--- src/rtl/alu_cmd_driver.sv ---
// rtl/alu_cmd_driver.sv - command/response sequencer driving an 8-bit combinational ALU
// Accepts one command at a time, holds ALU inputs for SETTLE_CYCLES, then captures the result.
module alu_cmd_driver #(
    parameter int unsigned SETTLE_CYCLES = 1
) (
    input  logic       clk,
    input  logic       rst_n,
    input  logic       cmd_valid,
    output logic       cmd_ready,
    input  logic [2:0] cmd_op,
    input  logic [7:0] cmd_a,
    input  logic [7:0] cmd_b,
    input  logic       cmd_use_acc,
    output logic       rsp_valid,
    input  logic       rsp_ready,
    output logic [7:0] rsp_data,
    output logic       rsp_zero,
    output logic [7:0] acc,
    output logic [7:0] ops_done,
    output logic [7:0] alu_a,
    output logic [7:0] alu_b,
    output logic [2:0] alu_sel,
    input  logic [7:0] alu_out,
    input  logic       alu_zero
);

    typedef enum logic [1:0] {
        ST_IDLE = 2'd0,
        ST_EXEC = 2'd1,
        ST_RESP = 2'd2
    } state_e;

    localparam logic [3:0] CNT_LOAD = 4'(SETTLE_CYCLES - 1);

    state_e     state_q, state_d;
    logic [3:0] cnt_q, cnt_d;
    logic [7:0] alu_a_q, alu_a_d;
    logic [7:0] alu_b_q, alu_b_d;
    logic [2:0] alu_sel_q, alu_sel_d;
    logic [7:0] rsp_data_q, rsp_data_d;
    logic       rsp_zero_q, rsp_zero_d;
    logic [7:0] acc_q, acc_d;
    logic [7:0] ops_done_q, ops_done_d;

    always_ff @(posedge clk or negedge rst_n) begin
        if (!rst_n) begin
            state_q    <= ST_IDLE;
            cnt_q      <= 4'd0;
            alu_a_q    <= 8'd0;
            alu_b_q    <= 8'd0;
            alu_sel_q  <= 3'd0;
            rsp_data_q <= 8'd0;
            rsp_zero_q <= 1'b0;
            acc_q      <= 8'd0;
            ops_done_q <= 8'd0;
        end else begin
            state_q    <= state_d;
            cnt_q      <= cnt_d;
            alu_a_q    <= alu_a_d;
            alu_b_q    <= alu_b_d;
            alu_sel_q  <= alu_sel_d;
            rsp_data_q <= rsp_data_d;
            rsp_zero_q <= rsp_zero_d;
            acc_q      <= acc_d;
            ops_done_q <= ops_done_d;
        end
    end

    always_comb begin
        state_d    = state_q;
        cnt_d      = cnt_q;
        alu_a_d    = alu_a_q;
        alu_b_d    = alu_b_q;
        alu_sel_d  = alu_sel_q;
        rsp_data_d = rsp_data_q;
        rsp_zero_d = rsp_zero_q;
        acc_d      = acc_q;
        ops_done_d = ops_done_q;
        case (state_q)
            ST_IDLE: begin
                if (cmd_valid) begin
                    alu_a_d   = cmd_use_acc ? acc_q : cmd_a;
                    alu_b_d   = cmd_b;
                    alu_sel_d = cmd_op;
                    cnt_d     = CNT_LOAD;
                    state_d   = ST_EXEC;
                end
            end
            ST_EXEC: begin
                // ALU inputs have been stable for SETTLE_CYCLES once the counter drains
                if (cnt_q == 4'd0) begin
                    rsp_data_d = alu_out;
                    rsp_zero_d = alu_zero;
                    acc_d      = alu_out;
                    state_d    = ST_RESP;
                end else begin
                    cnt_d = cnt_q - 4'd1;
                end
            end
            ST_RESP: begin
                if (rsp_ready) begin
                    ops_done_d = ops_done_q + 8'd1;
                    state_d    = ST_IDLE;
                end
            end
            default: state_d = ST_IDLE;
        endcase
    end

    assign cmd_ready = (state_q == ST_IDLE);
    assign rsp_valid = (state_q == ST_RESP);
    assign rsp_data  = rsp_data_q;
    assign rsp_zero  = rsp_zero_q;
    assign acc       = acc_q;
    assign ops_done  = ops_done_q;
    assign alu_a     = alu_a_q;
    assign alu_b     = alu_b_q;
    assign alu_sel   = alu_sel_q;

endmodule

--- config.mk ---
export PLATFORM = ihp-sg13g2
export DESIGN_NAME = alu_cmd_driver
export DESIGN_NICKNAME = d
export VERILOG_FILES = /design/src/rtl/alu_cmd_driver.sv
export SDC_FILE = /design/constraint.sdc
export NUM_CORES = 1
export LEC_CHECK = 0
export ABC_CLOCK_PERIOD_IN_PS = 1280
export BUFFER_PORTS_ARGS = -buffer_cell sg13g2_buf_1
export CORE_UTILIZATION = 49
export DETAILED_ROUTE_END_ITERATION = 8
export GPL_ROUTABILITY_DRIVEN = 0
export MAX_ROUTING_LAYER = Metal4
export PLACE_DENSITY = 0.81
export SLEW_MARGIN = 20
export SYNTH_ARGS = -nofsm -noshare
export SYNTH_HDL_FRONTEND = slang
export SYNTH_SLANG_ARGS = --single-unit
--- constraint.sdc ---
create_clock -name clk -period 1.28 [get_ports clk]
set_input_delay 0.192 -clock clk [delete_from_list [all_inputs] [get_ports clk]]
set_output_delay 0.192 -clock clk [all_outputs]
set_load 0.02 [all_outputs]
# [After elaboration in Yosys (flattened, before gate mapping)]
# Cells that the tools add are included.
[word_totals] output_inout_bits=46 elab_cells=32 in_bits=33 ff_bits=42
[op_classes] muxes=8 n_reduce_logical=8 n_eq_ne=6 add_sub_neg=2
[op_table] cell="$add A8 B1 Y8 const B" n=1
[op_table] cell="$mux W4" n=2
[op_table] cell="$mux W8" n=1
[op_table] cell="$pmux W4 S2" n=1
[op_table] cell="$mux W2" n=3
[op_table] cell="$ne A2 B2 Y1 const B" n=3
[op_table] cell="$pmux W2 S3" n=1
[op_table] cell="$reduce_and A2 Y1" n=3
[op_table] cell="$reduce_and A3 Y1" n=2
[op_table] cell="$logic_not A4 Y1" n=1
[op_table] cell="$sub A4 B1 Y4 const B" n=1
[op_table] cell="$eq A2 B1 Y1 const B" n=1
[op_table] cell="$eq A2 B2 Y1 const B" n=1
[op_table] cell="$logic_not A2 Y1" n=1
[op_table] cell="$ne A2 B1 Y1 const B" n=1
[op_table] cell="$reduce_bool A2 Y1" n=1

# [Depth between registers and ports, before layout]
# Gate-level depths: netlist (run 1).
[logic_depth] ltp_word=3 mapped_depth=6 depth_no_buf=3

# [Worst setup path before layout (run 1)]
# OpenSTA, ideal clock, no wires.
[synth_path] path_kind="register to register" start="reg state_q[0]" end="reg alu_a_q[0], in the netlist alu_a[0]" path_stages_with_launch=7 slack_ps=291 path_buffers=3 arrival_time_ps=871 cell_sequence="dfrbpq_1 > buf_16 > nor2_1 > nand2_1 > buf_4 > buf_8 > mux2_1"
[synth_between] elab_chain_len=2
[synth_lines] element="start, declared" line="35" rtl="state_e state_q, state_d;"
[synth_lines] element="start signal, assigned" line="57" rtl="state_q <= state_d;"
[synth_lines] element="$logic_not A2 Y1"
[synth_lines] element="via cmd_ready" line="9" rtl="output logic cmd_ready,"
[synth_lines] element="$reduce_and A2 Y1 (no line)"
[synth_lines] element="end signal, assigned" line="59" rtl="alu_a_q <= alu_a_d;"
[synth_lines] element="end, declared" line="37" rtl="logic [7:0] alu_a_q, alu_a_d;"
# The timed path passes the listed nets, and every way through them passes these cells.
# A chain may end at the register's enable or synchronous reset.

# [Worst setup path in the final report (run 1)]
[layout_path] start="reg state_q[0]" end="out rsp_valid"
[layout_between] elab_chain_len=1
[layout_lines] element="$eq A2 B2 Y1" line="111" rtl="assign rsp_valid = (state_q == ST_RESP);"
[layout_lines] element="end, declared" line="14" rtl="output logic rsp_valid,"
# No other way between the ends.

==> results.py, run 1 <==
metrics = {
    "timing": {
        "period_share_pct": 89.4,
        "worstMarginPinSlew_ps": 270,
        "drv_slew": 0,
        "fin_crit_ps": 1140,
        "hold_violations": 0,
        "relSlewSlack_pct": 89.2,
        "finalSetupViolCount": 0,
        "worst_clock_skew_ps": 4.37,
        "tns_ps": 0,
        "fanout_violations": 0,
        "fmaxAchievable_mhz": 873,
        "rsz0062_at_grt": "false",
    },
    "clock_network": {
        "cts-root-buf": "buf_4",
        "cts.repair.resized": 0,
        "clock_sinks": 42,
        "cts_buffers": 9,
        "cts_tree": "built",
        "post-cts-setup-buffers": 0,
        "path_clk_slew_ps": 40,
        "htree_levels": 3,
        "clkLatencyLatePin_ps": 230,
        "ctsHoldBuffers": 0,
        "clockBufferDepth": 2,
    },
    "synthesis": {
        "synth-main-ff-cell": "dfrbpq_1",
        "yosys_warnings": 1,
        "synthCells": 143,
        "yosysSeqAreaShare_pct": 60.4,
        "post-synth-top-count-cell": "dfrbpq_1",
        "syn_nets": 176,
        "syn_avg_cell_area_um2": 23.8,
        "ys_ff_latch": 42,
        "synth_area_mm2": 0.00341,
        "netlist_top_cells_count": "dfrbpq_1 (42), mux2_1 (36), buf_1 (9)",
        "synth_cell_types": 23,
        "yosysTopAreaCellShare_pct": 60.4,
        "synth_area_leaders": "dfrbpq_1 (60%), mux2_1 (19%), xnor2_1 (2.1%)",
        "yosys.area.top_type": "dfrbpq_1",
    },
    "pwr": {
        "p_leak_uw": 0.180,
        "vdd_ir_drop_max_uv": 5730,
        "p_per_area_mw_per_mm2": 1170,
    },
    "status": {
        "status": "finished clean",
    },
    "floorplan": {
        "num_rows": 21,
        "fp.dieW_um": 118,
        "die-height_um": 118,
        "io_pins": 79,
        "start_util_pct": 51.7,
        "die_area_mm2": 0.0140,
        "tap-cell-count": 0,
        "core-area_mm2": 0.00659,
    },
    "hold_path": {
        "hold_class": "primary input to register",
        "hp-start": "rsp_ready",
    },
    "worst_setup_path": {
        "reg2reg_from": "state_q[0]$_DFFE_PN0P_",
        "end_kind": "output port",
        "r2r_slack_ps": 230,
        "critPathMaxFanout": 8,
        "critPathRequiredTime_ps": 1090,
        "worst_setup_path_start_kind": "register",
        "worstSetupStartpoint": "state_q[0]$_DFFE_PN0P_",
        "crit_type": "register to output port",
        "worstPathArrival_ps": 950,
    },
    "route": {
        "wl_metal3_um": 2740,
        "drt_wl_total_um": 6150,
        "drt-wirelength-per-cell_um": 26.1,
        "final_antenna_net_count": 0,
        "via_per_inst": 5.33,
        "drtPass1Iterations": 4,
        "drt-initial-drc-count": 44,
        "wl_metal4_um": 10,
        "route.detailed.drc": 0,
        "wl_metal2_um": 3400,
        "via_count": 1259,
    },
    "global_routing": {
        "antenna_found_initial": 0,
        "grt_overflow": 0,
        "grt_pass1_vias": 1361,
        "grt_pass1_wl_um": 9440,
        "grt_max_degree": 9,
        "grtUsageTotal_pct": 8.71,
    },
    "layout": {
        "area_growth_pct": 19.9,
        "antenna_cells": 0,
        "final_core_util_pct": 62.0,
        "drive_above_1_share_pct": 6.36,
        "num-fill-cells": 334,
        "finalNetCount": 265,
    },
    "placement": {
        "dp_hpwl_um": 5120,
        "io_buffers": 78,
    },
    "job": {
        "maxCapViolCount": 0,
    },
}
-- final cells by class --
cell class	count	area [um^2]	area share [%]
clock inverter	6	32.7	0.800
sequential	42	2060	50.4
inverter	6	32.7	0.800
timing repair buffer	91	677	16.6
multi-input combinational	82	1150	28.3
clock buffer	9	131	3.20
-- power breakdown --
| part | switching, uW | internal, uW |
|---|---|---|
| Sequential | 250 | 2510 |
| Combinational | 802 | 669 |
| Clock | 293 | 272 |
| Total | 1340 | 3450 |
-- flip-flops by register name, indices dropped and copies added (netlist names) --
signal	count
acc	8
alu_a	8
alu_b	8
alu_sel	3
cnt_q	4
ops_done	8
rsp_zero	1
state_q	2
-- critical path, cell delays in order (launching register included) --
cell and delay, ps:
dfrbpq_1 240, buf_1 120, nor2b_1 190, buf_1 180
-- stage by stage --
step	power, uW	setup slack [ps]	instances	instance area (um^2)	hold slack (ps)
4_1_cts	4850	118	236	4080	139
2_1_floorplan	3850	291	143	3410	263
3_3_place_gp	4250	273	221	3920	268
5_1_grt	5030	27.2	236	4080	130
6_report	4790	135	236	4080	142
3_5_place_dp	4290	249	221	3920	273
-- worst paths after layout --
kind | endpoint | cells after the start
max | rsp_valid | 3
min | state_q[1]$_DFFE_PN0P_ | 2
max reg2reg | alu_b[0]$_DFFE_PN0P_ | 4
min reg2reg | ops_done[7]$_DFFE_PN0P_ | 1
max in group asynchronous | alu_sel[0]$_DFFE_PN0P_ | 3
min in group asynchronous | ops_done[1]$_DFFE_PN0P_ | 1
-- layer usage --
layer   track usage [%]  share of wire (%)  up-vias
Metal1                -                  -      710
Metal2             16.1                 55      543
Metal3             9.71                 45        6
Metal4                0               0.16        0
Metal5                -                  0        -
-- cell usage in the layout (no fill, tap or decap) --
master,n
mux2_2,1
nor2_1,4
nor4_1,1
buf_1,88
a21oi_1,2
mux2_1,36
buf_2,1
and2_1,2
xor2_1,3
or2_1,1
nand3_1,5
dfrbpq_1,42
nand2_1,3
nor4_2,2
nor3_1,2
nand4_1,4
nor2b_1,2
o21ai_1,7
nand3b_1,2
inv_1,12
buf_4,11
xnor2_1,5
-- logic make-up after synthesis --
kind of cell           Yosys count  share of synthesized area [%]
multiplexers                    37                           19.8
AND/OR/NAND/NOR                 28                           8.31
buffers and inverters           19                           5.75
XOR/XNOR                         8                           3.41
flip-flops                      42                           60.4
AO/OA/AOI/OAI                    9                           2.40
(Power assumes the default switching activity.)
==> inputs of run 2 (changes only) <==
--- a/config.mk
+++ b/config.mk
@@ -8,6 +8,7 @@
 export ABC_CLOCK_PERIOD_IN_PS = 1280
 export BUFFER_PORTS_ARGS = -buffer_cell sg13g2_buf_1
 export CORE_UTILIZATION = 49
+export CTS_BUF_LIST = sg13g2_buf_16
 export DETAILED_ROUTE_END_ITERATION = 8
 export GPL_ROUTABILITY_DRIVEN = 0
 export MAX_ROUTING_LAYER = Metal4
==> run 2 against run 1 <==
Maximum frequency increased by 7.5%. Largest power group unchanged. Non-clock buffer count is the same. Sequential cell count unchanged. Worst setup slack gained 80 ps. Routed wire length decreased by 0.83%.
==> results.py, run 2 (synthesis gave the netlist of run 1 again) <==
metrics = {
    "pwr": {
        "vdd_ir_drop_max_uv": 11900,
        "p_int_uw": 4220,
        "power.switching_uw": 1470,
        "p_total_uw": 5680,
        "switching_share_pct": 25.8,
        "p_per_area_mw_per_mm2": 1300,
        "pwr-share-clk_pct": 25.4,
        "p_leak_uw": 0.172,
        "p_seq_share_pct": 48.7,
        "p_comb_share_pct": 25.9,
    },
    "job": {
        "maxCapViolCount": 0,
    },
    "placement": {
        "dp.cells": 221,
        "dp_hpwl_um": 5120,
        "dpl_worst_slack_ps": 249,
        "io_buffers": 78,
    },
    "timing": {
        "period_share_pct": 83.2,
        "fmaxAchievable_mhz": 939,
        "setup_ws_ps": 215,
        "drv_slew": 0,
        "finalSetupViolCount": 0,
        "hold_violations": 0,
        "worst_clock_skew_ps": 2.59,
        "fin_crit_ps": 1070,
        "relSlewSlack_pct": 89.3,
        "worstMarginPinSlew_ps": 269,
        "fanout_violations": 0,
        "tns_ps": 0,
        "rsz0062_at_grt": "false",
    },
    "clock_network": {
        "htree_levels": 3,
        "cts_tree": "built",
        "cts.repair.resized": 0,
        "post-cts-setup-buffers": 0,
        "ctsHoldBuffers": 0,
        "clock_sinks": 42,
        "path_clk_slew_ps": 20,
        "clockBufferDepth": 2,
        "cts_buffers": 9,
        "clkLatencyLatePin_ps": 160,
        "cts-root-buf": "buf_16",
    },
    "route": {
        "final_antenna_net_count": 0,
        "drt-wirelength-per-cell_um": 25.9,
        "drtPass1Iterations": 4,
        "drt-initial-drc-count": 53,
        "drt_wl_total_um": 6100,
        "via_per_inst": 5.29,
        "route.detailed.drc": 0,
        "via_count": 1249,
    },
    "worst_setup_path": {
        "worst_setup_path_start_kind": "register",
        "slowest_delay_ps": 230,
        "end_kind": "output port",
        "cp_top_family": "buffers and inverters",
        "r2r_slack_ps": 230,
        "cp_num_buf_inv": 2,
        "crit_type": "register to output port",
        "worstPathArrival_ps": 870,
        "critPathRequiredTime_ps": 1090,
        "cpMostUsedCell": "buf_1",
        "critPathMaxFanout": 8,
        "slowest_stage": "dfrbpq_1",
        "cp_cell_sequence": "buf_1, nor2b_1, buf_1",
    },
    "floorplan": {
        "die_area_mm2": 0.0140,
        "num_rows": 21,
        "fp.dieW_um": 118,
        "io_pins": 79,
        "tap-cell-count": 0,
        "start_util_pct": 51.7,
        "die-height_um": 118,
        "core-area_mm2": 0.00659,
    },
    "global_routing": {
        "antenna_found_initial": 0,
        "grt_overflow": 0,
        "grtUsageTotal_pct": 8.55,
        "grt_pass1_wl_um": 9440,
        "grt_pass1_vias": 1364,
        "grt_max_degree": 9,
    },
    "hold_path": {
        "hold_class": "primary input to register",
    },
    "layout": {
        "drive_above_1_share_pct": 6.36,
        "final_core_util_pct": 66.2,
        "area_growth_pct": 28.0,
        "layoutNonFillerInstCount": 236,
        "mostFrequentLayoutCell": "buf_1",
        "finalNetCount": 265,
        "antenna_cells": 0,
        "final_cell_mix": "buf_1 (88), dfrbpq_1 (42), mux2_1 (36), inv_1 (12), buf_16 (9)",
    },
    "status": {
        "status": "finished clean",
    },
}
==> run 2: final timing paths <==
| check | startpoint | endpoint | depth (start not counted) |
|---|---|---|---|
| max | state_q[0]$_DFFE_PN0P_ | rsp_valid | 3 |
| min reg2reg | ops_done[7]$_DFFE_PN0P_ | ops_done[7]$_DFFE_PN0P_ | 1 |
| max in group asynchronous | rst_n | acc[5]$_DFFE_PN0P_ | 3 |
| max reg2reg | state_q[0]$_DFFE_PN0P_ | alu_sel[0]$_DFFE_PN0P_ | 4 |
| min in group asynchronous | rst_n | ops_done[1]$_DFFE_PN0P_ | 1 |
| min | rsp_ready | state_q[1]$_DFFE_PN0P_ | 2 |
==> run 2: area by class of cell <==
type	instances	area [um^2]
repair buffers	91	677
multi-input cells	82	1150
flip-flops and latches	42	2060
clock inverters	6	32.7
inverters	6	32.7
clock buffers	9	408
fillers	311	2230
==> run 2: metal layers <==
layer,GRT usage (%),wire length (um),vias to the layer above
Metal1,-,-,707
Metal2,15.7,3360,542
Metal4,0,0,0
Metal5,-,0,-
Metal3,9.63,2750,0
==> run 2: power groups by stage <==
stage	registers (uW)	clock network [uW]	logic, uW
6_report	2770	1440	1470
5_1_grt	2830	1510	1580
4_1_cts	2780	1460	1490
3_5_place_dp	2790	0	1490
3_3_place_gp	2780	0	1470
2_1_floorplan	3010	0	835
==> run 2: through the flow <==
stage,hold WS [ps],instance area [um^2]
floorplan,263,3410
global placement,268,3920
detailed placement,273,3920
CTS,213,4360
global route,216,4360
finish,214,4360
==> inputs of run 3 (changes only) <==
--- a/config.mk
+++ b/config.mk
@@ -5,7 +5,7 @@
 export SDC_FILE = /design/constraint.sdc
 export NUM_CORES = 1
 export LEC_CHECK = 0
-export ABC_CLOCK_PERIOD_IN_PS = 1280
+export ABC_CLOCK_PERIOD_IN_PS = 1050
 export BUFFER_PORTS_ARGS = -buffer_cell sg13g2_buf_1
 export CORE_UTILIZATION = 49
 export CTS_BUF_LIST = sg13g2_buf_16
==> constraint.sdc (replaced) <==
create_clock -name clk -period 1.05 [get_ports clk]
set_input_delay 0.1575 -clock clk [delete_from_list [all_inputs] [get_ports clk]]
set_output_delay 0.1575 -clock clk [all_outputs]
set_load 0.02 [all_outputs]
==> run 3 against run 2 <==
Clock power up 22%. Global-route usage increased by 0.35 points. Sequential share of layout area is 0.37 points lower. Critical path type is now register to register. Via count up 4.0%. Power is 23% higher. Clock skew fell by 0.88 ps. Worst hold slack worse by 27 ps.
==> results.py, run 3 (synthesis gave the netlist of run 1 again) <==
metrics = {
    "status": {
        "status": "finished clean",
    },
    "worst_setup_path": {
        "end_kind": "register",
        "slowest_delay_ps": 240,
        "worstPathArrival_ps": 1030,
        "worst_setup_path_start_kind": "register",
        "critPathMaxFanout": 8,
        "slowest_stage": "dfrbpq_1",
        "cp_cell_sequence": "nor2_1, nand2_1, buf_1, mux2_1",
        "r2r_cells": 4,
        "crit_type": "register to register",
        "critPathRequiredTime_ps": 1090,
    },
    "floorplan": {
        "die_area_mm2": 0.0140,
        "io_pins": 79,
        "num_rows": 21,
        "core-area_mm2": 0.00659,
        "tap-cell-count": 0,
        "start_util_pct": 51.7,
        "die-height_um": 118,
        "fp.dieW_um": 118,
    },
    "route": {
        "via_count": 1299,
        "drt-wirelength-per-cell_um": 27.0,
        "route.detailed.drc": 0,
        "drt_wl_total_um": 6460,
        "wl_metal3_um": 2810,
        "drt-initial-drc-count": 47,
        "wl_metal4_um": 111,
        "final_antenna_net_count": 0,
        "drtPass1Iterations": 4,
        "via_per_inst": 5.44,
        "wl_metal2_um": 3540,
    },
    "placement": {
        "io_buffers": 78,
        "dp_hpwl_um": 5250,
        "dp.cells": 224,
        "dpl_worst_slack_ps": 71.1,
    },
    "pwr": {
        "p_per_area_mw_per_mm2": 1590,
        "vdd_ir_drop_max_uv": 10300,
        "p_leak_uw": 0.169,
    },
    "layout": {
        "mostFrequentLayoutCell": "buf_1",
        "area_growth_pct": 29.0,
        "final_cell_mix": "buf_1 (88), dfrbpq_1 (42), mux2_1 (36), inv_1 (12), buf_16 (9)",
        "antenna_cells": 0,
        "layoutNonFillerInstCount": 239,
        "num-fill-cells": 316,
        "finalNetCount": 268,
        "drive_above_1_share_pct": 7.95,
    },
    "timing": {
        "period_share_pct": 94.6,
        "hold_violations": 0,
        "finalSetupViolCount": 0,
        "setup_ws_ps": 56.6,
        "worst_clock_skew_ps": 1.72,
        "fanout_violations": 0,
        "relSlewSlack_pct": 90.0,
        "worstMarginPinSlew_ps": 250,
        "fmaxAchievable_mhz": 1010,
        "drv_slew": 0,
        "fin_crit_ps": 993,
    },
    "clock_network": {
        "clock_sinks": 42,
        "post-cts-setup-buffers": 0,
        "cts_tree": "built",
        "cts_buffers": 9,
        "htree_levels": 3,
        "clockBufferDepth": 2,
        "clkLatencyLatePin_ps": 160,
        "cts-root-buf": "buf_16",
        "path_clk_slew_ps": 20,
    },
    "hold_path": {
        "whs_path_depth": 2,
        "hold_class": "primary input to register",
    },
    "global_routing": {
        "grt_pass1_vias": 1374,
        "grt_max_degree": 9,
        "grt_overflow": 0,
        "grtUsageTotal_pct": 8.90,
        "grt_pass1_wl_um": 9730,
        "antenna_found_initial": 0,
    },
    "job": {
        "maxCapViolCount": 0,
    },
}
[run 3: cell types whose count changed in the layout (fill, tap and decap cells not counted), sizes merged]
cell	before	now
buf	100	103
[run 3: final cells by class]
type,count,area [um^2],area share [%]
clock buffers,9,408,9.29
clock inverters,6,32.7,0.743
inverters,6,32.7,0.743
multi-input cells,82,1160,26.3
flip-flops and latches,42,2060,46.8
repair buffers,94,708,16.1
[run 3: metal layers]
| metal | vias to the layer above | part of all wire [%] | track usage [%] |
|---|---|---|---|
| Metal1 | 715 | - | - |
| Metal2 | 563 | 55 | 16.9 |
| Metal3 | 21 | 43 | 9.58 |
| Metal4 | 0 | 1.7 | 0 |
| Metal5 | - | 0 | - |
[run 3: critical path, delay by kind of cell, from the launching register on]
family                 cells  cell delay [ps]
buffers and inverters      1              180
flip-flops                 1              240
multiplexers               1              160
AND/OR/NAND/NOR            2              300
[run 3: power breakdown]
group          total (uW)  switching (uW)  internal [uW]
Clock                1760             497           1260
Combinational        1840            1010            833
Sequential           3380             308           3070
Total                6970            1810           5160
[run 3: worst paths after layout]
| check | from | to | slack [ps] |
|---|---|---|---|
| worst min-delay path | cmd_b[2] | alu_b[2]$_DFFE_PN0P_ | 190 |
| worst max register to register | state_q[1]$_DFFE_PN0P_ | alu_b[1]$_DFFE_PN0P_ | 60 |
| min in group asynchronous | rst_n | ops_done[3]$_DFFE_PN0P_ | 250 |
| max in group asynchronous | rst_n | alu_a[7]$_DFFE_PN0P_ | 440 |
| worst min register to register | ops_done[7]$_DFFE_PN0P_ | ops_done[7]$_DFFE_PN0P_ | 270 |
| worst max-delay path | state_q[1]$_DFFE_PN0P_ | alu_b[1]$_DFFE_PN0P_ | 60 |
[run 3: what timing repair did]
action / CTS / global route
endpoints found under the hold margin: 0 / 0
hold buffers: 0 / 0
gates resized for setup: 0 / 1
endpoints found under the setup margin: 0 / 3
[run 3: stage by stage]
stage	util [%]	total power (uW)	TNS (ps)	cell area, um^2	hold WS (ps)
floorplan	-	4690	0	3410	239
global placement	60.0	5210	0	3950	266
detailed placement	60.0	5250	0	3950	267
CTS	66.6	7040	0	4390	174
global route	66.7	7280	-75.5	4400	181
finish	66.7	6970	0	4400	187
